### config.mk
export PLATFORM = asap7
export DESIGN_NAME = seq_detect_param
export DESIGN_NICKNAME = d
export VERILOG_FILES = /design/src/rtl/seq_detect_param.sv
export SDC_FILE = /design/constraint.sdc
export NUM_CORES = 1
export LEC_CHECK = 0
export BUFFER_PORTS_ARGS = -buffer_cell BUFx2_ASAP7_75t_R
export CORE_MARGIN = 1
export CORE_UTILIZATION = 54
export CORNER = TC
export CTS_CLUSTER_DIAMETER = 8
export DETAILED_ROUTE_END_ITERATION = 7
export GPL_TIMING_DRIVEN = 1
export HOLD_SLACK_MARGIN = 5.0
export PLACE_DENSITY = 0.94
export REMOVE_ABC_BUFFERS = 1
export SLEW_MARGIN = 20
export SYNTH_ARGS = -nofsm -noshare
export SYNTH_HDL_FRONTEND = slang
export SYNTH_SLANG_ARGS = --single-unit
### constraint.sdc
# times in ps, capacitances in fF
create_clock -name clk -period 310 [get_ports clk]
set_input_delay 62 -clock clk [delete_from_list [all_inputs] [get_ports clk]]
set_output_delay 62 -clock clk [all_outputs]
set_load 2 [all_outputs]
### src/rtl/seq_detect_param.sv
// Parametrised serial pattern detector with run-time pattern reload, valid qualification
// and a registered one-cycle detect pulse. Define SEQDET_CNT_EN to build the saturating match counter.
module seq_detect_param #(
    parameter int               PAT_W   = 4,
    parameter logic [PAT_W-1:0] PATTERN = 4'b1011,
    parameter bit               OVERLAP = 1'b1,
    parameter int               CNT_W   = 8
) (
    input  logic             clk,
    input  logic             rst,
    input  logic             x,
    input  logic             in_valid,
    input  logic             pat_load,
    input  logic [PAT_W-1:0] pat_in,
    input  logic             cnt_clr,
    output logic             det,
    output logic [CNT_W-1:0] match_cnt,
    output logic [PAT_W-1:0] pat_q
);

    localparam int               FILL_W    = $clog2(PAT_W + 1);
    localparam logic [FILL_W-1:0] FILL_FULL = FILL_W'(PAT_W);

    logic [PAT_W-1:0]  hist;
    logic [PAT_W-1:0]  nhist;
    logic [FILL_W-1:0] fill;
    logic [FILL_W-1:0] nfill;
    logic              accept;
    logic              hit;

    // fill counts fresh bits so a window still holding stale or reset contents can never match
    always_comb begin
        accept = in_valid && !pat_load;
        nhist  = {hist[PAT_W-2:0], x};
        nfill  = (fill == FILL_FULL) ? FILL_FULL : fill + FILL_W'(1);
        hit    = accept && (nfill == FILL_FULL) && (nhist == pat_q);
    end

    always_ff @(posedge clk or negedge rst) begin
        if (!rst) begin
            hist  <= '0;
            fill  <= '0;
            pat_q <= PATTERN;
            det   <= 1'b0;
        end else begin
            det <= hit;
            if (pat_load) begin
                pat_q <= pat_in;
                fill  <= '0;
            end else if (in_valid) begin
                hist <= nhist;
                fill <= (hit && !OVERLAP) ? '0 : nfill;
            end
        end
    end

`ifdef SEQDET_CNT_EN
    function automatic logic [CNT_W-1:0] sat_inc(input logic [CNT_W-1:0] v);
        return (&v) ? v : v + CNT_W'(1);
    endfunction

    logic [CNT_W-1:0] cnt;

    always_ff @(posedge clk or negedge rst) begin
        if (!rst) begin
            cnt <= '0;
        end else if (cnt_clr) begin
            cnt <= '0;
        end else if (hit) begin
            cnt <= sat_inc(cnt);
        end
    end

    assign match_cnt = cnt;
`else
    logic unused_cnt_clr;
    assign unused_cnt_clr = cnt_clr;
    assign match_cnt      = '0;
`endif

endmodule

### asap7_excerpts/config.mk
# From asap7/config.mk (excerpt)
# The design's config.mk overrides what is set with ?=.
export DONT_USE_CELLS          = *x1p*_ASAP7* *xp*_ASAP7*
export DONT_USE_CELLS          += SDF* ICG*
export MIN_ROUTING_LAYER       ?= M2
export MIN_CLK_ROUTING_LAYER   ?= M4
export MAX_ROUTING_LAYER       ?= M7
### asap7_excerpts/tech.lef
# From asap7/lef/asap7_tech_1x_201209.lef (excerpt)
LAYER M2
  TYPE ROUTING ;
  DIRECTION HORIZONTAL ;
  WIDTH 0.018 ;
  PITCH 0.045 0.036 ;
END M2
LAYER M3
  TYPE ROUTING ;
  DIRECTION VERTICAL ;
  PITCH 0.036 ;
  WIDTH 0.018 ;
END M3
LAYER M4
  TYPE ROUTING ;
  DIRECTION HORIZONTAL ;
  PITCH 0.048 ;
  WIDTH 0.024 ;
END M4
LAYER M5
  TYPE ROUTING ;
  DIRECTION VERTICAL ;
  PITCH 0.048 ;
  WIDTH 0.024 ;
END M5
LAYER M6
  TYPE ROUTING ;
  DIRECTION HORIZONTAL ;
  PITCH 0.064 ;
  WIDTH 0.032 ;
END M6
LAYER M7
  TYPE ROUTING ;
  DIRECTION VERTICAL ;
  PITCH 0.064 ;
  WIDTH 0.032 ;
  TYPE ROUTING ;
  DIRECTION VERTICAL ;
END M7
# From asap7/lef/asap7sc7p5t_28_R_1x_220121a.lef (excerpt)
SITE asap7sc7p5t
  CLASS CORE ;
  SIZE 0.054 BY 0.270 ;
END asap7sc7p5t
### asap7_excerpts/setRC.tcl
# From asap7/setRC.tcl (excerpt)
# Resistance in kohm and capacitance in fF, per um of wire. Final timing uses extracted values instead.
set_layer_rc -layer M2 -resistance 4.62311E-02 -capacitance 1.84542E-01
set_layer_rc -layer M3 -resistance 3.63251E-02 -capacitance 1.53955E-01
set_layer_rc -layer M4 -resistance 2.03083E-02 -capacitance 1.89434E-01
set_layer_rc -layer M5 -resistance 1.93005E-02 -capacitance 1.71593E-01
set_layer_rc -layer M6 -resistance 1.18619E-02 -capacitance 1.76146E-01
set_layer_rc -layer M7 -resistance 1.25311E-02 -capacitance 1.47030E-01
set_wire_rc -signal -resistance 3.23151E-02 -capacitance 1.73323E-01
set_wire_rc -clock -resistance 5.13971E-02 -capacitance 1.44549E-01
### asap7_excerpts/cells.lib
/* An excerpt, not the whole library; the values are those that the flow read. Cells: for some kinds
   of gate, the type with the most instances after synthesis of the first run. It also covers part
   of the worst setup path after layout of the first run. Delay tables are given for some arcs of
   that path, cut to the rows and columns near its slews and loads. The other tables are samples,
   cut to their first index points. All files have the units and conditions of the first. Other
   cells, attributes and tables are omitted. */
/* asap7/lib/NLDM/asap7sc7p5t_AO_RVT_TT_nldm_211120.lib.gz */
library (asap7sc7p5t_AO_RVT_TT_nldm_211120) {
  delay_model : table_lookup;
  capacitive_load_unit (1,ff);
  leakage_power_unit : "1pW";
  time_unit : "1ps";
  voltage_unit : "1V";
  nom_temperature : 25;
  nom_voltage : 0.7;
  operating_conditions (PVT_0P7V_25C) {
    process : 1;
    temperature : 25;
    voltage : 0.7;
  }
  cell (AO21x1_ASAP7_75t_R) {
    area : 0.08748;
    leakage_power () {
      value : 121.333;
    }
    pin (Y) {
      direction : output;
      function : "(A1 * A2) + (B)";
    }
    pin (A1) {
      direction : input;
      capacitance : 0.556025;
    }
    pin (A2) {
      direction : input;
      capacitance : 0.57002;
    }
    pin (B) {
      direction : input;
      capacitance : 0.570737;
    }
  }
}
/* asap7/lib/NLDM/asap7sc7p5t_INVBUF_RVT_TT_nldm_220122.lib.gz */
library (asap7sc7p5t_INVBUF_RVT_TT_nldm_211120) {
  lu_table_template (delay_template_7x7_x1) {
    variable_1 : input_net_transition;
    variable_2 : total_output_net_capacitance;
  }
  power_lut_template (power_template_7x7_x1) {
    variable_1 : input_transition_time;
    variable_2 : total_output_net_capacitance;
  }
  cell (BUFx2_ASAP7_75t_R) {
    area : 0.0729;
    leakage_power () {
      value : 136.426;
    }
    pin (Y) {
      direction : output;
      function : "A";
      timing () {
        related_pin : "A";
        timing_sense : positive_unate;
        timing_type : combinational;
        cell_rise (delay_template_7x7_x1) {
          index_1 ("10, 20, 40");
          index_2 ("1.44, 2.88, 5.76");
          values ( \
            "18.9382, 22.2233, 28.3809", \
            "22.2077, 25.515, 31.5351", \
            "27.6291, 31.04, 37.1229" \
          );
        }
      }
      internal_power () {
        related_pin : "A";
        rise_power (power_template_7x7_x1) {
          index_1 ("5, 10");
          index_2 ("1.44, 2.88");
          values ( \
            "0.173793, 0.182104", \
            "0.170148, 0.177769" \
          );
        }
      }
    }
    pin (A) {
      direction : input;
      capacitance : 0.534279;
    }
  }
  cell (INVx1_ASAP7_75t_R) {
    area : 0.04374;
    leakage_power () {
      value : 51.1588;
    }
    pin (Y) {
      direction : output;
      function : "!A";
      timing () {
        related_pin : "A";
        timing_sense : negative_unate;
        timing_type : combinational;
        cell_rise (delay_template_7x7_x1) {
          index_1 ("20, 40, 80");
          index_2 ("0.72, 1.44, 2.88");
          values ( \
            "11.5932, 15.2686, 21.1646", \
            "15.6899, 20.6986, 28.2361", \
            "21.0838, 28.1233, 38.7407" \
          );
        }
      }
    }
    pin (A) {
      direction : input;
      capacitance : 0.619928;
    }
  }
}
/* asap7/lib/NLDM/asap7sc7p5t_SEQ_RVT_TT_nldm_220123.lib */
library (asap7sc7p5t_SEQ_RVT_TT_nldm_220123) {
  lu_table_template (delay_template_7x7) {
    variable_1 : input_net_transition;
    variable_2 : total_output_net_capacitance;
  }
  power_lut_template (passive_power_template_7x1) {
    variable_1 : input_transition_time;
  }
  cell (DFFASRHQNx1_ASAP7_75t_R) {
    area : 0.37908;
    leakage_power () {
      value : 288.555;
    }
    pin (QN) {
      direction : output;
      function : "IQN";
      timing () {
        related_pin : "CLK";
        timing_sense : non_unate;
        timing_type : rising_edge;
        cell_fall (delay_template_7x7) {
          index_1 ("20, 40");
          index_2 ("1.44, 2.88");
          values ( \
            "63.2169, 72.3062", \
            "68.8819, 77.9739" \
          );
        }
      }
    }
    pin (CLK) {
      direction : input;
      capacitance : 0.462899;
      internal_power () {
        when : "(!D * !RESETN * !SETN * !QN)";
        rise_power (passive_power_template_7x1) {
          index_1 ("5, 10, 20");
          values ( \
            "0.267014, 0.264108, 0.259228" \
          );
        }
      }
    }
    pin (D) {
      direction : input;
      capacitance : 0.561679;
    }
    pin (RESETN) {
      direction : input;
      capacitance : 0.73979;
    }
    pin (SETN) {
      direction : input;
      capacitance : 1.07945;
    }
    ff (IQN,IQNN) {
      clear : "!SETN";
      clocked_on : "CLK";
      next_state : "!D";
      preset : "!RESETN";
    }
  }
}
/* asap7/lib/NLDM/asap7sc7p5t_SIMPLE_RVT_TT_nldm_211120.lib.gz */
library (asap7sc7p5t_SIMPLE_RVT_TT_nldm_211120) {
  cell (AND2x2_ASAP7_75t_R) {
    area : 0.08748;
    leakage_power () {
      value : 149.786;
    }
    pin (Y) {
      direction : output;
      function : "(A * B)";
    }
    pin (A) {
      direction : input;
      capacitance : 0.483326;
    }
    pin (B) {
      direction : input;
      capacitance : 0.526322;
    }
  }
}
Word-level counts from Yosys, hierarchy flattened:

Cells that the tools add are included.

* muxes and demuxes: 3
* eq/ne operators: 3
* $add $sub $neg: 1
* reductions and logical operators: 6
* bitwise logic cells: 1

Operators by type and width (number)
* 3-bit 2-to-1 mux: 3
* 3-bit equality test (second input constant): 2
* 4-bit equality test: 1
* 3-bit by 1-bit adder with 3-bit output (second input constant): 1
* 1-bit logical AND: 3
* 2-bit AND reduction: 1
* 2-bit nonzero test: 1
* 1-bit logical NOT: 1
* 1-bit NOT: 1

* bits of input ports: 10
* register bits: 11

Depth between registers and ports, before layout:

Gate-level depths: netlist of the first run.

* word-level depth: 5
* gate-level depth with buffers: 4
* mapped depth without buffers: 3

Worst setup path before layout of the first run:

OpenSTA, ideal clock, no wires.

* path type: register to register
* start point: reg fill[0]
* end point: reg det
* arrival: 171.0 ps
* path slack: 116.7 ps
* cell stages (with the launch flop): 4
* path buffers: 0
* data required time: 287.8 ps
* cells stage by stage: DFFASRHQNx1 -> NOR2x2 -> OA211x2 -> AND5x2

* longest elaborated chain between the ends: 5
* elaborated cells between the ends (all ways): 6
* classes of those cells: add/sub: 1; eq/ne: 2; mux: 1; reduce/logical: 2

RTL lines
* start: declaration: RTL line 26 `logic [FILL_W-1:0] fill;`
* start signal: assignment: RTL line 52 `fill <= (hit && !OVERLAP) ? '0 : nfill;`
* 3-bit by 1-bit adder with 3-bit output / 3-bit equality test (equally long branches): RTL line 35 `nfill = (fill == FILL_FULL) ? FILL_FULL : fill + FILL_W'(1);`
* 3-bit 2-to-1 mux (*): RTL line 35
* 3-bit equality test (*): RTL line 36 `hit = accept && (nfill == FILL_FULL) && (nhist == pat_q);`
* 1-bit logical AND (*) (2 in series): RTL line 36
* via hit: RTL line 29 `logic hit;`
* end signal: assignment: RTL line 46 `det <= hit;`
* end: declaration: RTL line 16 `output logic det,`

Mark *: on every way through the listed nets, which the timed path passes. The rest lies on a longest branch.
A chain may end at the register's enable or synchronous reset.

Worst setup path in the final report of the first run:

* start point: reg pat_q[0]
* end point: out pat_q[0]

RTL lines
* start: declaration: RTL line 18 `output logic [PAT_W-1:0] pat_q`
* start signal: assignment: RTL line 48 `pat_q <= pat_in;`

No word-level cell between the ends.

Use of the excerpt's cells after synthesis of the first run:

Cells by type
* DFFASRHQNx1: number 11, area 4.170 um^2
* BUFx2: number 8, area 0.583 um^2
* INVx1: number 8, area 0.350 um^2
* AND2x2: number 6, area 0.525 um^2
* AO21x1: number 5, area 0.437 um^2
* other types (17): number 27, area 3.383 um^2
* total: number 65, area 9.448 um^2

Cell delays on the worst setup path of the routed design of the first run:

Loads are pin plus wire capacitance. Wire resistance can move a delay away from a plain table lookup.

* path type: register to output
* launch clock arrival: 39.9 ps

Arc by arc
* DFFASRHQNx1: timing arc CLK to QN, edges rise to fall, input wire delay 0.0 ps, input transition 20.3 ps, fanout 2, output load 2.79 fF, arc delay 71.7 ps
* INVx1: timing arc A to Y, edges fall to rise, input wire delay 0.1 ps, input transition 37.9 ps, fanout 2, output load 1.44 fF, arc delay 20.1 ps
* BUFx2: timing arc A to Y, edges rise to rise, input wire delay 0.1 ps, input transition 22.7 ps, fanout 1, output load 2.21 fF, arc delay 24.6 ps

* arrival: 156.8 ps
* data required time: 248.0 ps
* path slack: 91.2 ps

==> flow_summary.yaml, run 1 <==
placement:
  place_ws_ps: 110
  dp_hpwl_um: 123
  gp_congestion: 0.473
  place_area_um2: 11.2
  portBuffers: 13
synth:
  ys.flop_type: "DFFASRHQNx1"
  yosys-top-cells-area: "DFFASRHQNx1 (44%), BUFx2 (6.2%), AND2x2 (5.6%)"
  synth-warning-count: 1
  synth_cell_type_count: 22
  synth_top_area_share: 0.441
  synth_common_cells: "DFFASRHQNx1 (11), BUFx2 (8), INVx1 (8), AND2x2 (6)"
  yosysTopAreaCell: "DFFASRHQNx1"
  synth_seq_area_share: 0.441
  postSynthCellCount: 65
  syn_area_per_cell_um2: 0.145
  yosysMostFrequentCell: "DFFASRHQNx1"
  async_flop_share: 1.00
  synthesis.area_um2: 9.45
  ys_ff_latch: 11
sta:
  fin_crit_sh: 0.706
  worst_slack_ps: 91.2
  rsz0062_at_grt: "false"
  worst_pin_slew_ps: 60.4
  min_period_ps: 219
  max_slew_margin: 0.811
  clock.fmax_ghz: 4.57
  fin_skew_ps: 2.00
  setup_viol: 0
  maxSlewViolCount: 0
  final-hold-violation-count: 0
  tns_ps: 0
finish:
  syn2layout_area_growth_pct: 21.6
  drive_above_1_share: 0.337
  nets: 100
  fillCellCount: 87
  final_area_um2: 11.5
  num_antenna_cells: 0
drt:
  firstDrtPassIters: 2
  vias_per_cell: 4.88
  antenna_left: 0
  wirelength_um: 146
  drt-wirelength-per-cell_um: 1.23
  via_count: 581
  drtIter0Drc: 2
  drc: 0
global_route:
  grt_use_total: 0.0560
  grt_pass1_wl_um: 246
  grt_pass1_vias: 629
  overflow: 0
  grt_start_max_net_pins: 12
setup_path:
  cp_max_fo: 2
  required_ps: 248
  critPathKind: "reg -> out"
  cp.arrival_ps: 157
  startpoint_type: "flip-flop"
  critPathCaptureType: "output pin"
floorplan:
  io-pin-count: 23
  initial_core_util: 0.568
  dieArea_um2: 38.2
  core-area_um2: 16.6
  fp.dieW_um: 6.18
  die_y_um: 6.18
  rows: 15
clock_tree:
  htreeDepth: 1
  cts_tree: "done"
  clock_latency_ps: 40
  hold_buffers: 0
  cts_buffers: 3
  ctsResizeCount: 0
  cts.sinks: 11
  root_buffer: "BUFx2"
  cts_buffer_depth: 2
  cts_setup_buffers: 0
  clk_pin_slew_ps: 21
pwr:
  power.density_nw_per_um2: 7880
  ir_drop_mv: 2.28
  p_leak_nw: 6.60
min_path:
  worstHoldPathType: "in -> async"
outcome:
  outcome: "complete, no violations"
run:
  cap_violations: 0
-- critical path, stage by stage (launching register included) --
cell and delay, ps:
DFFASRHQNx1 72, INVx1 20, BUFx2 25
-- layer usage --
layer / GRT usage / up-vias / part of all wire / wire length, um
M7: 0 / - / 0 / 0
M6: 0 / 0 / 0 / 0
M5: 0.0384 / 0 / 0.062 / 9
M4: 0.0363 / 13 / 0.18 / 26
M3: 0.103 / 42 / 0.47 / 69
M2: 0.102 / 306 / 0.28 / 41
M1: - / 220 / - / -
-- cells in the final DEF, fill, tap and decap left out, drive strengths merged, types with 2 or more instances in the layout --
cell and n:
AOI21 3, XNOR2 4, OA21 2, TIELO 8, BUF 17, TIEHI 11
AO21 5, AOI211 2, AND2 6, INV 9, AND3 5, DFFASRHQN 11
-- stage by stage --
stage / hold slack [ps] / cells / power, mW / utilization
after floorplan: 35.3 / 72 / 0.0574 / -
after global placement: 64.5 / 115 / 0.0636 / 0.674
after detailed placement: 65.4 / 115 / 0.0645 / 0.674
after CTS: 18.4 / 119 / 0.0908 / 0.691
after global routing: 16.6 / 119 / 0.0936 / 0.691
final: 17.6 / 119 / 0.0905 / 0.691
-- worst paths after layout --
| kind | from | to | slack (ps) | cells past startpoint |
|---|---|---|---|---|
| worst max register to register | fill[0]$_DFFE_PN0P_ | det$_DFF_PN0_ | 108 | 3 |
| worst min register to register | hist[2]$_DFFE_PN0P_ | hist[2]$_DFFE_PN0P_ | 64 | 1 |
| worst max-delay path | pat_q[0]$_DFFE_PN1P_ | pat_q[0] | 91 | 2 |
| min in group clk | pat_load | fill[1]$_DFFE_PN0P_ | 45 | 2 |
| worst min-delay path | rst | hist[2]$_DFFE_PN0P_ | 18 | 1 |
| max in group asynchronous | rst | pat_q[1]$_DFFE_PN1P_ | 254 | 1 |
-- cell families (layout without fill, tap and decap cells) --
kind of cell    after synthesis  count (layout)  share of synthesized area
simple gates                 14              14                      0.157
compound gates               14              14                      0.167
buf+inv                      19              26                      0.134
other cells                   2              19                    0.00926
flops                        11              11                      0.441
xor+xnor                      5               5                     0.0910
-- where the power goes --
part           internal [mW]  total [mW]  leakage, nW  switching (mW)
clock network         0.0131      0.0269        0.273          0.0138
logic                 0.0113      0.0233         4.49          0.0121
registers             0.0356      0.0403         1.83         0.00465
total                 0.0600      0.0905         6.60          0.0305
-- state kept, by name, indices dropped and copies added (netlist names) --
register  cells
hist          3
pat_q         4
fill          3
det           1
-- cell type report --
cell class                 count  area [um^2]  area share
timing repair buffer          13        0.948      0.0825
tie                           19        0.831      0.0723
tap                           30        0.875      0.0761
sequential                    11         4.17       0.363
multi-input combinational     33         3.92       0.341
clock buffer                   4        0.292      0.0254
inverter                       9        0.452      0.0393
No activity file was read; power rests on OpenSTA's default activity.
==> run 2, diff against run 1 <==
--- a/config.mk
+++ b/config.mk
@@ -7,13 +7,13 @@
 export LEC_CHECK = 0
 export BUFFER_PORTS_ARGS = -buffer_cell BUFx2_ASAP7_75t_R
 export CORE_MARGIN = 1
-export CORE_UTILIZATION = 54
+export CORE_UTILIZATION = 50
 export CORNER = TC
 export CTS_CLUSTER_DIAMETER = 8
 export DETAILED_ROUTE_END_ITERATION = 7
 export GPL_TIMING_DRIVEN = 1
 export HOLD_SLACK_MARGIN = 5.0
-export PLACE_DENSITY = 0.94
+export PLACE_DENSITY = 0.89
 export REMOVE_ABC_BUFFERS = 1
 export SLEW_MARGIN = 20
 export SYNTH_ARGS = -nofsm -noshare
==> constraint.sdc (replaced) <==
# times in ps, capacitances in fF
create_clock -name clk -period 205 [get_ports clk]
set_input_delay 41 -clock clk [delete_from_list [all_inputs] [get_ports clk]]
set_output_delay 41 -clock clk [all_outputs]
set_load 2 [all_outputs]
==> run 2 against run 1 <==
  * Cell area grew 2.2%
  * Combinational power up 57%
  * Die area is 5.4% higher
  * Via count increased by 2.8%
  * Largest cell class unchanged
  * Register-to-register slack got worse by 90 ps
==> flow_summary.yaml, run 2 (synthesized netlist as in run 1, its figures left out) <==
floorplan:
  io-pin-count: 23
  fp.dieW_um: 6.35
  core-area_um2: 17.5
  rows: 15
  initial_core_util: 0.540
  dieArea_um2: 40.3
  die_y_um: 6.35
clock_tree:
  clock_latency_ps: 39
  cts_buffer_depth: 2
  cts_buffers: 3
  htreeDepth: 1
  cts.sinks: 11
  cts_setup_buffers: 0
  root_buffer: "BUFx2"
  clk_pin_slew_ps: 21
  cts_tree: "done"
placement:
  gp_congestion: 0.519
  dp_hpwl_um: 122
  place_area_um2: 11.4
  portBuffers: 13
setup_path:
  crit_path_cell_trace: "INVx1, BUFx2"
  required_ps: 164
  r2r-start: "fill[1]$_DFFE_PN0P_"
  critPathCaptureType: "output pin"
  reg2reg_depth: 3
  cp_max_fo: 2
  crit_path_start: "pat_q[1]$_DFFE_PN1P_"
  critPathKind: "reg -> out"
  reg2reg_setup_slack_ps: 18
  crit_end: "pat_q[1]"
  r2r-end: "det$_DFF_PN0_"
  cpMaxStageDelayCell: "DFFASRHQNx1"
  cpPeakStageDelay_ps: 70
  cp.arrival_ps: 153
  startpoint_type: "flip-flop"
drt:
  via_count: 597
  drc: 0
  dr_wl_m4_um: 16
  wl_m3_um: 65
  vias_per_cell: 4.89
  antenna_left: 0
  wirelength_um: 144
  drtIter0Drc: 5
  firstDrtPassIters: 2
  drt-wirelength-per-cell_um: 1.18
  m2_length_um: 55
sta:
  clock.fmax_ghz: 5.16
  final-hold-violation-count: 0
  fin_crit_sh: 0.946
  min_period_ps: 194
  maxSlewViolCount: 0
  tns_ps: 0
  setup_viol: 0
  max_slew_margin: 0.819
  fin_skew_ps: 1.79
  rsz0062_at_grt: "false"
  worst_pin_slew_ps: 57.8
finish:
  final_area_um2: 11.7
  layout_commonest_cell: "BUFx2"
  largest_reg_flops: 4
  layout_common_cells: "BUFx2 (18), DFFASRHQNx1 (11), TIEHIx1 (11)"
  nets: 103
  syn2layout_area_growth_pct: 24.2
  num_antenna_cells: 0
  top_regs: "pat_q (4), fill (3), hist (3)"
  largest-register: "pat_q"
  drive_above_1_share: 0.359
  utilization: 0.671
pwr:
  p_leak_nw: 6.98
  p_total_uw: 137
  ir_drop_mv: 3.29
  power.density_nw_per_um2: 11700
global_route:
  grt_start_max_net_pins: 12
  grt_use_total: 0.0496
  overflow: 0
  grt_pass1_vias: 623
  grt_pass1_wl_um: 255
outcome:
  outcome: "complete, no violations"
min_path:
  worstHoldPathType: "in -> async"
run:
  cap_violations: 0
## run 2: cell count changes in the layout (fill, tap and decap cells not counted), sizes merged
cell  before  now
BUF       17   20
## run 2: worst max-delay path, delay by kind of cell (launching register included)
family / cells / cell delay, ps
DFF: 1 / 70
buffers and inverters: 2 / 43
## run 2: layer usage
layer / part of all wire / up-vias / GRT usage
M6: 0 / 0 / 0
M5: 0.042 / 0 / 0.0211
M2: 0.38 / 320 / 0.0987
M1: - / 228 / -
M7: 0 / - / 0
M4: 0.11 / 12 / 0.0309
M3: 0.45 / 37 / 0.0946
## run 2: what timing repair did
item,4_1_cts,5_1_grt
hold buffers,1,0
endpoints found under the hold margin,8,0
resized for setup,0,0
## run 2: layout make-up
cell class | instances | area, um^2
inverters | 9 | 0.452
clock buffers | 4 | 0.292
flip-flops and latches | 11 | 4.17
fillers | 102 | 5.76
well taps | 30 | 0.875
repair buffers | 16 | 1.20
tie cells | 19 | 0.831
multi-input cells | 33 | 3.92
## run 2: how the worst min path moves through the flow
stage / startpoint / to / slack [ps]
finish: rst / fill[0]$_DFFE_PN0P_ / 14
global route: rst / fill[0]$_DFFE_PN0P_ / 14
CTS: rst / fill[0]$_DFFE_PN0P_ / 14
detailed placement: rst / fill[0]$_DFFE_PN0P_ / 46
global placement: rst / fill[0]$_DFFE_PN0P_ / 46
floorplan: rst / pat_q[0]$_DFFE_PN1P_ / 14
## run 2: per-stage QoR
stage	setup slack [ps]	hold WS (ps)	std cells
after floorplan	11.7	14.3	72
after global placement	19.7	46.0	117
after detailed placement	17.9	45.8	117
after CTS	11.0	13.9	122
after global routing	5.06	14.1	122
final	11.1	13.7	122
## run 2: report_power, final
part	switching (mW)	leakage (nW)	internal, mW
registers	0.00680	1.83	0.0539
clock network	0.0204	0.273	0.0197
logic	0.0185	4.87	0.0181
